==> src/rtl/rv_pkg.sv <==
// Shared definitions for the multi-cycle RV32I sequencer: opcodes, FSM states,
// instruction classes and the mux/trap codes driven onto the datapath.
package rv_pkg;

  localparam logic [6:0] OP_R      = 7'b0110011;
  localparam logic [6:0] OP_I      = 7'b0010011;
  localparam logic [6:0] OP_LOAD   = 7'b0000011;
  localparam logic [6:0] OP_STORE  = 7'b0100011;
  localparam logic [6:0] OP_BRANCH = 7'b1100011;
  localparam logic [6:0] OP_JAL    = 7'b1101111;
  localparam logic [6:0] OP_JALR   = 7'b1100111;
  localparam logic [6:0] OP_LUI    = 7'b0110111;
  localparam logic [6:0] OP_AUIPC  = 7'b0010111;

  typedef enum logic [2:0] {
    S_FETCH  = 3'd0,
    S_DECODE = 3'd1,
    S_EXEC   = 3'd2,
    S_MEM    = 3'd3,
    S_WB     = 3'd4,
    S_TRAP   = 3'd5
  } state_e;

  typedef enum logic [3:0] {
    CL_ILLEGAL,
    CL_R,
    CL_I,
    CL_LOAD,
    CL_STORE,
    CL_BRANCH,
    CL_JAL,
    CL_JALR,
    CL_LUI,
    CL_AUIPC
  } class_e;

  localparam logic [1:0] PC_PLUS4  = 2'b00;
  localparam logic [1:0] PC_BRANCH = 2'b01;
  localparam logic [1:0] PC_JALR   = 2'b10;

  localparam logic [1:0] WB_ALU = 2'b00;
  localparam logic [1:0] WB_MEM = 2'b01;
  localparam logic [1:0] WB_PC4 = 2'b10;
  localparam logic [1:0] WB_IMM = 2'b11;

  localparam logic [1:0] TC_NONE    = 2'b00;
  localparam logic [1:0] TC_ILLEGAL = 2'b01;
  localparam logic [1:0] TC_IMEM    = 2'b10;
  localparam logic [1:0] TC_DMEM    = 2'b11;

  function automatic class_e classify(input logic [6:0] op);
    case (op)
      OP_R:      return CL_R;
      OP_I:      return CL_I;
      OP_LOAD:   return CL_LOAD;
      OP_STORE:  return CL_STORE;
      OP_BRANCH: return CL_BRANCH;
      OP_JAL:    return CL_JAL;
      OP_JALR:   return CL_JALR;
      OP_LUI:    return CL_LUI;
      OP_AUIPC:  return CL_AUIPC;
      default:   return CL_ILLEGAL;
    endcase
  endfunction

endpackage

==> src/rtl/seq_timeout_ctr.sv <==
// Wait-state watchdog: counts cycles without an acknowledge and flags the
// cycle on which a further miss would exhaust the LIMIT-cycle budget.
module seq_timeout_ctr #(
  parameter int LIMIT = 16,
  parameter int W     = $clog2(LIMIT + 1)
) (
  input  logic clk,
  input  logic rst,
  input  logic clear,
  input  logic enable,
  output logic hit
);

  localparam logic [W-1:0] LAST = W'(LIMIT - 1);

  logic [W-1:0] cnt;

  always_ff @(posedge clk) begin
    if (rst || clear) begin
      cnt <= '0;
    end else if (enable) begin
      cnt <= cnt + W'(1);
    end
  end

  // hit marks the LIMIT-th consecutive miss, so the trap lands after exactly LIMIT cycles
  assign hit = enable && (cnt == LAST);

endmodule

==> src/rtl/core_sequencer.sv <==
// Multi-cycle control FSM for the RV32I datapath: steps FETCH/DECODE/EXEC/MEM/WB,
// drives enables and muxes, counts retired instructions and traps stickily.
module core_sequencer
  import rv_pkg::*;
#(
  parameter int MEM_TIMEOUT = 16,
  parameter int CNT_W       = 32
) (
  input  logic             clk,
  input  logic             rst,
  input  logic [6:0]       opcode,
  input  logic             br_taken,
  input  logic             imem_ack,
  input  logic             dmem_ack,
  output logic             imem_req,
  output logic             dmem_req,
  output logic             dmem_we,
  output logic             ir_we,
  output logic             pc_we,
  output logic [1:0]       pc_sel,
  output logic             alu_a_sel,
  output logic             alu_b_sel,
  output logic             rf_we,
  output logic [1:0]       wb_sel,
  output logic             trap,
  output logic [1:0]       trap_cause,
  output logic [2:0]       state,
  output logic [CNT_W-1:0] instret
);

  state_e           state_q, state_d;
  logic [6:0]       opc_q;
  logic [1:0]       tc_q, tc_d;
  logic [CNT_W-1:0] instret_q;
  logic             retire;
  logic             to_hit, to_clear, to_en, in_wait;
  class_e           cls;

  assign cls = classify(opc_q);

  assign in_wait  = (state_q == S_FETCH) || (state_q == S_MEM);
  assign to_en    = ((state_q == S_FETCH) && !imem_ack) || ((state_q == S_MEM) && !dmem_ack);
  assign to_clear = !in_wait || (state_d != state_q);

  seq_timeout_ctr #(.LIMIT(MEM_TIMEOUT)) u_timeout (
    .clk    (clk),
    .rst    (rst),
    .clear  (to_clear),
    .enable (to_en),
    .hit    (to_hit)
  );

  always_ff @(posedge clk) begin
    if (rst) begin
      state_q   <= S_FETCH;
      opc_q     <= '0;
      tc_q      <= TC_NONE;
      instret_q <= '0;
    end else begin
      state_q <= state_d;
      tc_q    <= tc_d;
      if (state_q == S_DECODE) opc_q <= opcode;
      if (retire) instret_q <= instret_q + CNT_W'(1);
    end
  end

  always_comb begin
    state_d   = state_q;
    tc_d      = tc_q;
    imem_req  = 1'b0;
    dmem_req  = 1'b0;
    dmem_we   = 1'b0;
    ir_we     = 1'b0;
    pc_we     = 1'b0;
    pc_sel    = PC_PLUS4;
    alu_a_sel = 1'b0;
    alu_b_sel = 1'b0;
    rf_we     = 1'b0;
    wb_sel    = WB_ALU;
    retire    = 1'b0;

    unique case (state_q)
      S_FETCH: begin
        imem_req = 1'b1;
        if (imem_ack) begin
          ir_we   = 1'b1;
          state_d = S_DECODE;
        end else if (to_hit) begin
          state_d = S_TRAP;
          tc_d    = TC_IMEM;
        end
      end
      // The IR only becomes valid here, so classification looks at the live opcode
      S_DECODE: begin
        if (classify(opcode) == CL_ILLEGAL) begin
          state_d = S_TRAP;
          tc_d    = TC_ILLEGAL;
        end else begin
          state_d = S_EXEC;
        end
      end
      S_EXEC: begin
        alu_a_sel = (cls == CL_AUIPC);
        alu_b_sel = cls inside {CL_I, CL_LOAD, CL_STORE, CL_JALR, CL_AUIPC};
        case (cls)
          CL_BRANCH: begin
            pc_we   = 1'b1;
            pc_sel  = br_taken ? PC_BRANCH : PC_PLUS4;
            retire  = 1'b1;
            state_d = S_FETCH;
          end
          CL_LOAD, CL_STORE: state_d = S_MEM;
          default:           state_d = S_WB;
        endcase
      end
      S_MEM: begin
        dmem_req = 1'b1;
        dmem_we  = (cls == CL_STORE);
        if (dmem_ack) begin
          if (cls == CL_STORE) begin
            pc_we   = 1'b1;
            retire  = 1'b1;
            state_d = S_FETCH;
          end else begin
            state_d = S_WB;
          end
        end else if (to_hit) begin
          state_d = S_TRAP;
          tc_d    = TC_DMEM;
        end
      end
      S_WB: begin
        rf_we   = 1'b1;
        pc_we   = 1'b1;
        retire  = 1'b1;
        state_d = S_FETCH;
        case (cls)
          CL_LOAD: wb_sel = WB_MEM;
          CL_JAL: begin
            wb_sel = WB_PC4;
            pc_sel = PC_BRANCH;
          end
          CL_JALR: begin
            wb_sel = WB_PC4;
            pc_sel = PC_JALR;
          end
          CL_LUI:  wb_sel = WB_IMM;
          default: wb_sel = WB_ALU;
        endcase
      end
      default: state_d = S_TRAP;
    endcase

    // Reset drops any pending request in the same cycle it is asserted
    if (rst) begin
      imem_req  = 1'b0;
      dmem_req  = 1'b0;
      dmem_we   = 1'b0;
      ir_we     = 1'b0;
      pc_we     = 1'b0;
      pc_sel    = PC_PLUS4;
      alu_a_sel = 1'b0;
      alu_b_sel = 1'b0;
      rf_we     = 1'b0;
      wb_sel    = WB_ALU;
      retire    = 1'b0;
    end
  end

  assign state      = rst ? S_FETCH : state_q;
  assign trap       = !rst && (state_q == S_TRAP);
  assign trap_cause = rst ? TC_NONE : tc_q;
  assign instret    = rst ? '0 : instret_q;

endmodule

==> config.mk <==
export PLATFORM = ihp-sg13g2
export DESIGN_NAME = core_sequencer
export DESIGN_NICKNAME = d
export VERILOG_FILES = /design/src/rtl/rv_pkg.sv /design/src/rtl/seq_timeout_ctr.sv /design/src/rtl/core_sequencer.sv
export SDC_FILE = /design/constraint.sdc
export NUM_CORES = 1
export LEC_CHECK = 0
export ABC_AREA = 1
export BUFFER_PORTS_ARGS = -buffer_cell sg13g2_buf_2
export CAP_MARGIN = 5
export CORE_MARGIN = 17
export CORE_UTILIZATION = 62
export CTS_BUF_LIST = sg13g2_buf_2 sg13g2_buf_4 sg13g2_buf_8
export CTS_CLUSTER_SIZE = 8
export DETAILED_ROUTE_END_ITERATION = 10
export GPL_TIMING_DRIVEN = 0
export PLACE_DENSITY = 0.89
export SLEW_MARGIN = 25
export SYNTH_ARGS = -nofsm -noshare
export SYNTH_HDL_FRONTEND = slang
export SYNTH_SLANG_ARGS = --single-unit
==> constraint.sdc <==
create_clock -name clk -period 2.4 [get_ports clk]
set_clock_uncertainty 0.2 [all_clocks]
set_input_delay 0.12 -clock clk [delete_from_list [all_inputs] [get_ports clk]]
set_output_delay 0.12 -clock clk [all_outputs]
set_load 0.01 [all_outputs]
==> After elaboration in Yosys (flattened, before gate mapping) <==
Index checks and enable logic that the tools add are counted.
{ "classes": {"add_sub_neg": 2, "muxes": 47, "n_reduce_logical": 19, "n_eq_ne": 38} }
{ "ops": {"columns": ["op", "count"], "rows": [
  ["$pmux W4 S9", 2],
  ["$eq A7 B6 Y1 const B", 6],
  ["$eq A7 B7 Y1 const B", 6],
  ["$add A32 B1 Y32 const B", 1],
  ["$mux W32", 1],
  ["$eq A7 B5 Y1 const B", 4],
  ["$mux W1", 21],
  ["$mux W2", 9],
  ["$mux W3", 6],
  ["$eq A4 B3 Y1 const B", 4],
  ["$pmux W3 S5", 1],
  ["$eq A7 B2 Y1 const B", 2],
  ["$pmux W2 S3", 2],
  ["$eq A4 B2 Y1 const B", 2],
  ["$eq A4 B4 Y1 const B", 2],
  ["$ne A2 B2 Y1 const B", 4],
  ["$pmux W2 S2", 2],
  ["$eq A3 B2 Y1 const B", 2],
  ["$eq A3 B3 Y1 const B", 2],
  ["$pmux W3 S2", 1],
  ["$reduce_and A6 Y1", 1],
  ["$add A5 B1 Y5 const B", 1],
  ["$eq A5 B4 Y1 const B", 1],
  ["$reduce_bool A5 Y1", 1],
  ["other kinds (12)", 22]
]} }
{ "totals": {"ff_bits": 49, "in_bits": 12} }

==> Longest topological paths before layout <==
{ "depth": {"word_depth": 10, "depth_mapped": 12} }

==> By module <==
Synthesis repeated with hierarchy kept, for this count alone.
{ "hier_totals": {"cells_unflattened": 381, "hier_area_um2": 5089.4} }
{ "by_module_without_submodules": {"columns": ["module", "area_per_inst_um2", "cells_each", "instances"], "rows": [
  ["core_sequencer", 4661.2, 353, 1],
  ["seq_timeout_ctr", 428.2, 28, 1]
]} }

==> Worst setup path after synthesis <==
No wires, ideal clock.
{ "synth_timing": {"path_kind": "reg2reg", "from": "reg state_q[0]", "to": "reg instret_q[21]", "stages_incl_launch_ff": 11, "setup_slack_ns": 0.784, "arrival_time_ns": 1.296, "required_ns": 2.079, "synth_period_minus_slack_ns": 1.616, "setup_time_ns": 0.121, "n_path_buf": 1, "path_cell_list": "dfrbpq_1 -> buf_8 -> nor4_2 -> a21oi_1 -> nand2_2 -> nand4_1 -> nor2_2 -> inv_2 -> nor3_2 -> nor2_1 -> nor2_1"} }
{ "synth_via": {"elab_chain_cells": 3, "word_cells_on_any_way": 5, "classes_between": "eq/ne: 3; mux: 2"} }
{ "synth_rtl": {"columns": ["item", "line_no", "source"], "rows": [
  ["from (decl)", "core_sequencer.sv:31", "state_e state_q, state_d;"],
  ["from (signal assigned)", "core_sequencer.sv:60", "state_q <= state_d;"],
  ["$eq A3 B3 Y1 or $eq A3 B2 Y1 (tied branches)", "core_sequencer.sv:82", "unique case (state_q)"],
  ["$pmux W1 S3 (*)", "core_sequencer.sv:82", null],
  ["$mux W1 (*)", "core_sequencer.sv:155", "if (rst) begin"],
  ["to (signal assigned)", "core_sequencer.sv:63", "if (retire) instret_q <= instret_q + CNT_W'(1);"],
  ["to (decl)", "core_sequencer.sv:34", "logic [CNT_W-1:0] instret_q;"]
]} }
Every way passes the cells marked *; elsewhere a longest branch is shown, timed or not.
A chain may end at the register's enable or synchronous reset.

==> Worst setup path in the final report <==
{ "layout_timing": {"from": "in rst", "to": "reg instret_q[21]"} }
{ "layout_via": {"elab_chain_cells": 1} }
{ "layout_rtl": {"columns": ["item", "line_no", "source"], "rows": [
  ["from (decl)", "core_sequencer.sv:10", "input logic rst,"],
  ["$mux W1", "core_sequencer.sv:155", null]
]} }
Several ways; a longest one is shown, not always the timed one.

==> flow_metrics.env <==
export IMPL_ys_ff_latch=49
export IMPL_reg2reg_slack_ns=0.35
export IMPL_cts_tree="built"
export IMPL_wl_um=11000
export IMPL_cp_max_fo=8
export IMPL_nNetsFinal=563
export IMPL_drv_fanout=0
export IMPL_final_common_cell="nor2_1"
export IMPL_grt_max_degree=9
export IMPL_num_io_pins=62
export IMPL_startpoint_type="primary input"
export IMPL_rsz0062_at_grt="false"
export IMPL_antenna_found_initial=0
export IMPL_setup_violations=0
export IMPL_worst_pin_slew_ns=0.354
export IMPL_vdd_drop_max_mv=3.29
export IMPL_period_share_pct=90.4
export IMPL_vias_per_cell=5.35
export IMPL_core_um2=8400
export IMPL_num_vias=2972
export IMPL_end_kind="register"
export IMPL_synth_cell_types=27
export IMPL_slew_violations=0
export IMPL_worstSetupPathType="in -> reg"
export IMPL_avgRoutedWirePerCell_um=19.7
export IMPL_ant_nets=0
export IMPL_p_leak_nw=141
export IMPL_postCtsSetupBuffers=0
export IMPL_design_area_um2=6660
export IMPL_grt_pass1_vias=2811
export IMPL_hold_viol_final=0
export IMPL_start_util_pct=64.0
export IMPL_cts_htree_levels=3
export IMPL_antennaDiodeCount=0
export IMPL_required_ns=2.31
export IMPL_die_width_um=127
export IMPL_grt_pass1_wl_um=17200
export IMPL_placed_cells=532
export IMPL_cts_root_buf="buf_4"
export IMPL_placed_area_um2=6360
export IMPL_arrival_ns=2.08
export IMPL_netlist_instances=412
export IMPL_port_buffers=60
export IMPL_place_ws_ns=0.372
export IMPL_taps=0
export IMPL_syn_area_um2=5380
export IMPL_cts_sinks=49
export IMPL_instances_no_fill=556
export IMPL_clock_path_buffers=2
export IMPL_hpwl_um=8880
export IMPL_routabilityCongestion=0.554
export IMPL_ys_warn_count=1
export IMPL_layout_common_cells="nor2_1 (82), inv_1 (64), buf_2 (60)"
export IMPL_power_density_nw_per_um2=253
export IMPL_dr_pass1_iters=4
export IMPL_rows=24
export IMPL_drc=0
export IMPL_drive_gt1_share_pct=16.0
export IMPL_outcome="completed"
export IMPL_slew_headroom_pct=85.9
export IMPL_synth_seq_area_share_pct=44.7
export IMPL_die_h_um=127
export IMPL_grt_ovfl_total=0
export IMPL_fmax_ghz=0.461
export IMPL_area_delta_synth_final_pct=23.8
export IMPL_avgSynthCellArea_um2=13.0
export IMPL_finalPower_mw=1.68
export IMPL_period_minus_slack_ns=2.17
export IMPL_min_path_type="in -> reg"
export IMPL_setup_tns_ns=0
export IMPL_drt_iter0_drc=184
export IMPL_synth_flop_cell="dfrbpq_1"
export IMPL_setup_ws_ns=0.230
export IMPL_die_area_um2=16200
export IMPL_clk_pin_slew_ns=0.05
export IMPL_worstSkewPairLatency_ns=0.23
export IMPL_grtUsageTotal_pct=9.44
export IMPL_cap_violations=0
export IMPL_cts_buffers_inserted=9
==> layout make-up <==
cell class	instances	area (µm²)
clock inverters	7	38.1
repair buffers	80	762
flip-flops and latches	49	2400
multi-input cells	289	2510
fillers	382	1750
clock buffers	9	131
tie cells	49	356
inverters	61	343
plain buffers	12	120
==> metrics by stage <==
stage | utilization [%] | hold slack, ns
floorplan | - | 0.0554
global placement | 74.6 | 0.0880
detailed placement | 75.6 | 0.0936
CTS | 79.2 | 0.0276
global route | 79.2 | 0.0339
finish | 79.2 | 0.0414
==> flip-flops by register name, indices dropped and copies added, names as in the netlist <==
signal         cells
state_q            3
tc_q               2
opc_q              7
u_timeout.cnt      5
instret_q         32
==> worst max-delay path: stages <==
cell and delay, ns:
dlygate4sd3_1 0.38, buf_8 0.09, buf_1 0.17, inv_4 0.08, nand2_2 0.07, nor2_2 0.08, nand4_1 0.14, nand2_2 0.10
nand4_1 0.32, nor2_2 0.23, inv_2 0.09, nor3_2 0.10, nor2_1 0.05, nor2_1 0.05
==> per-layer routing <==
layer,vias to the layer above,routed length [µm],track usage [%]
Metal1,1582,-,-
Metal2,1275,6010,26.5
Metal3,112,4370,13.0
Metal4,3,574,0
Metal5,-,7,0
==> Yosys cell counts, types with 4 or more instances <==
master | count | share of area [%]
dfrbpq_1 | 49 | 45
nor3_2 | 4 | 1.2
a21oi_1 | 21 | 3.5
nand2_2 | 4 | 0.81
nor2b_1 | 19 | 3.2
buf_1 | 10 | 1.3
inv_1 | 57 | 5.8
nand2_1 | 53 | 7.2
nor4_1 | 4 | 0.81
nand3_1 | 19 | 3.2
nor3_1 | 36 | 6.1
nor2_2 | 4 | 0.81
nor2_1 | 82 | 11
o21ai_1 | 20 | 3.4
nand4_1 | 5 | 1.0
xnor2_1 | 4 | 1.1
==> cell families (layout without fill, tap and decap cells) <==
kind of cell | Yosys count | in the layout | synth area share (%)
AND/OR/NAND/NOR | 239 | 239 | 37.3
other | 1 | 49 | 0.135
buffers and inverters | 73 | 169 | 8.61
flip-flops | 49 | 49 | 44.7
XOR/XNOR | 7 | 7 | 1.89
AO/OA/AOI/OAI | 43 | 43 | 7.39
==> path summary, 6_finish.rpt <==
path                                  from       endpoint  cells past startpoint
worst max-delay path                   rst  instret_q[21]                     14
worst min-delay path              imem_ack     state_q[0]                      5
worst max register to register  state_q[0]  instret_q[21]                     11
worst min register to register    opc_q[1]       opc_q[1]                      2
==> what timing repair did <==
item,4_1_cts,5_1_grt
endpoints found under the hold margin,9,0
resized for setup,0,0
hold buffers,8,0
setup endpoints to repair,0,0
==> report_power, final <==
group / internal [mW] / total, mW / switching (mW)
registers: 1.15 / 1.17 / 0.0164
logic: 0.0654 / 0.182 / 0.117
clock network: 0.147 / 0.333 / 0.186
Note: power is estimated with default switching activity, not from simulation.
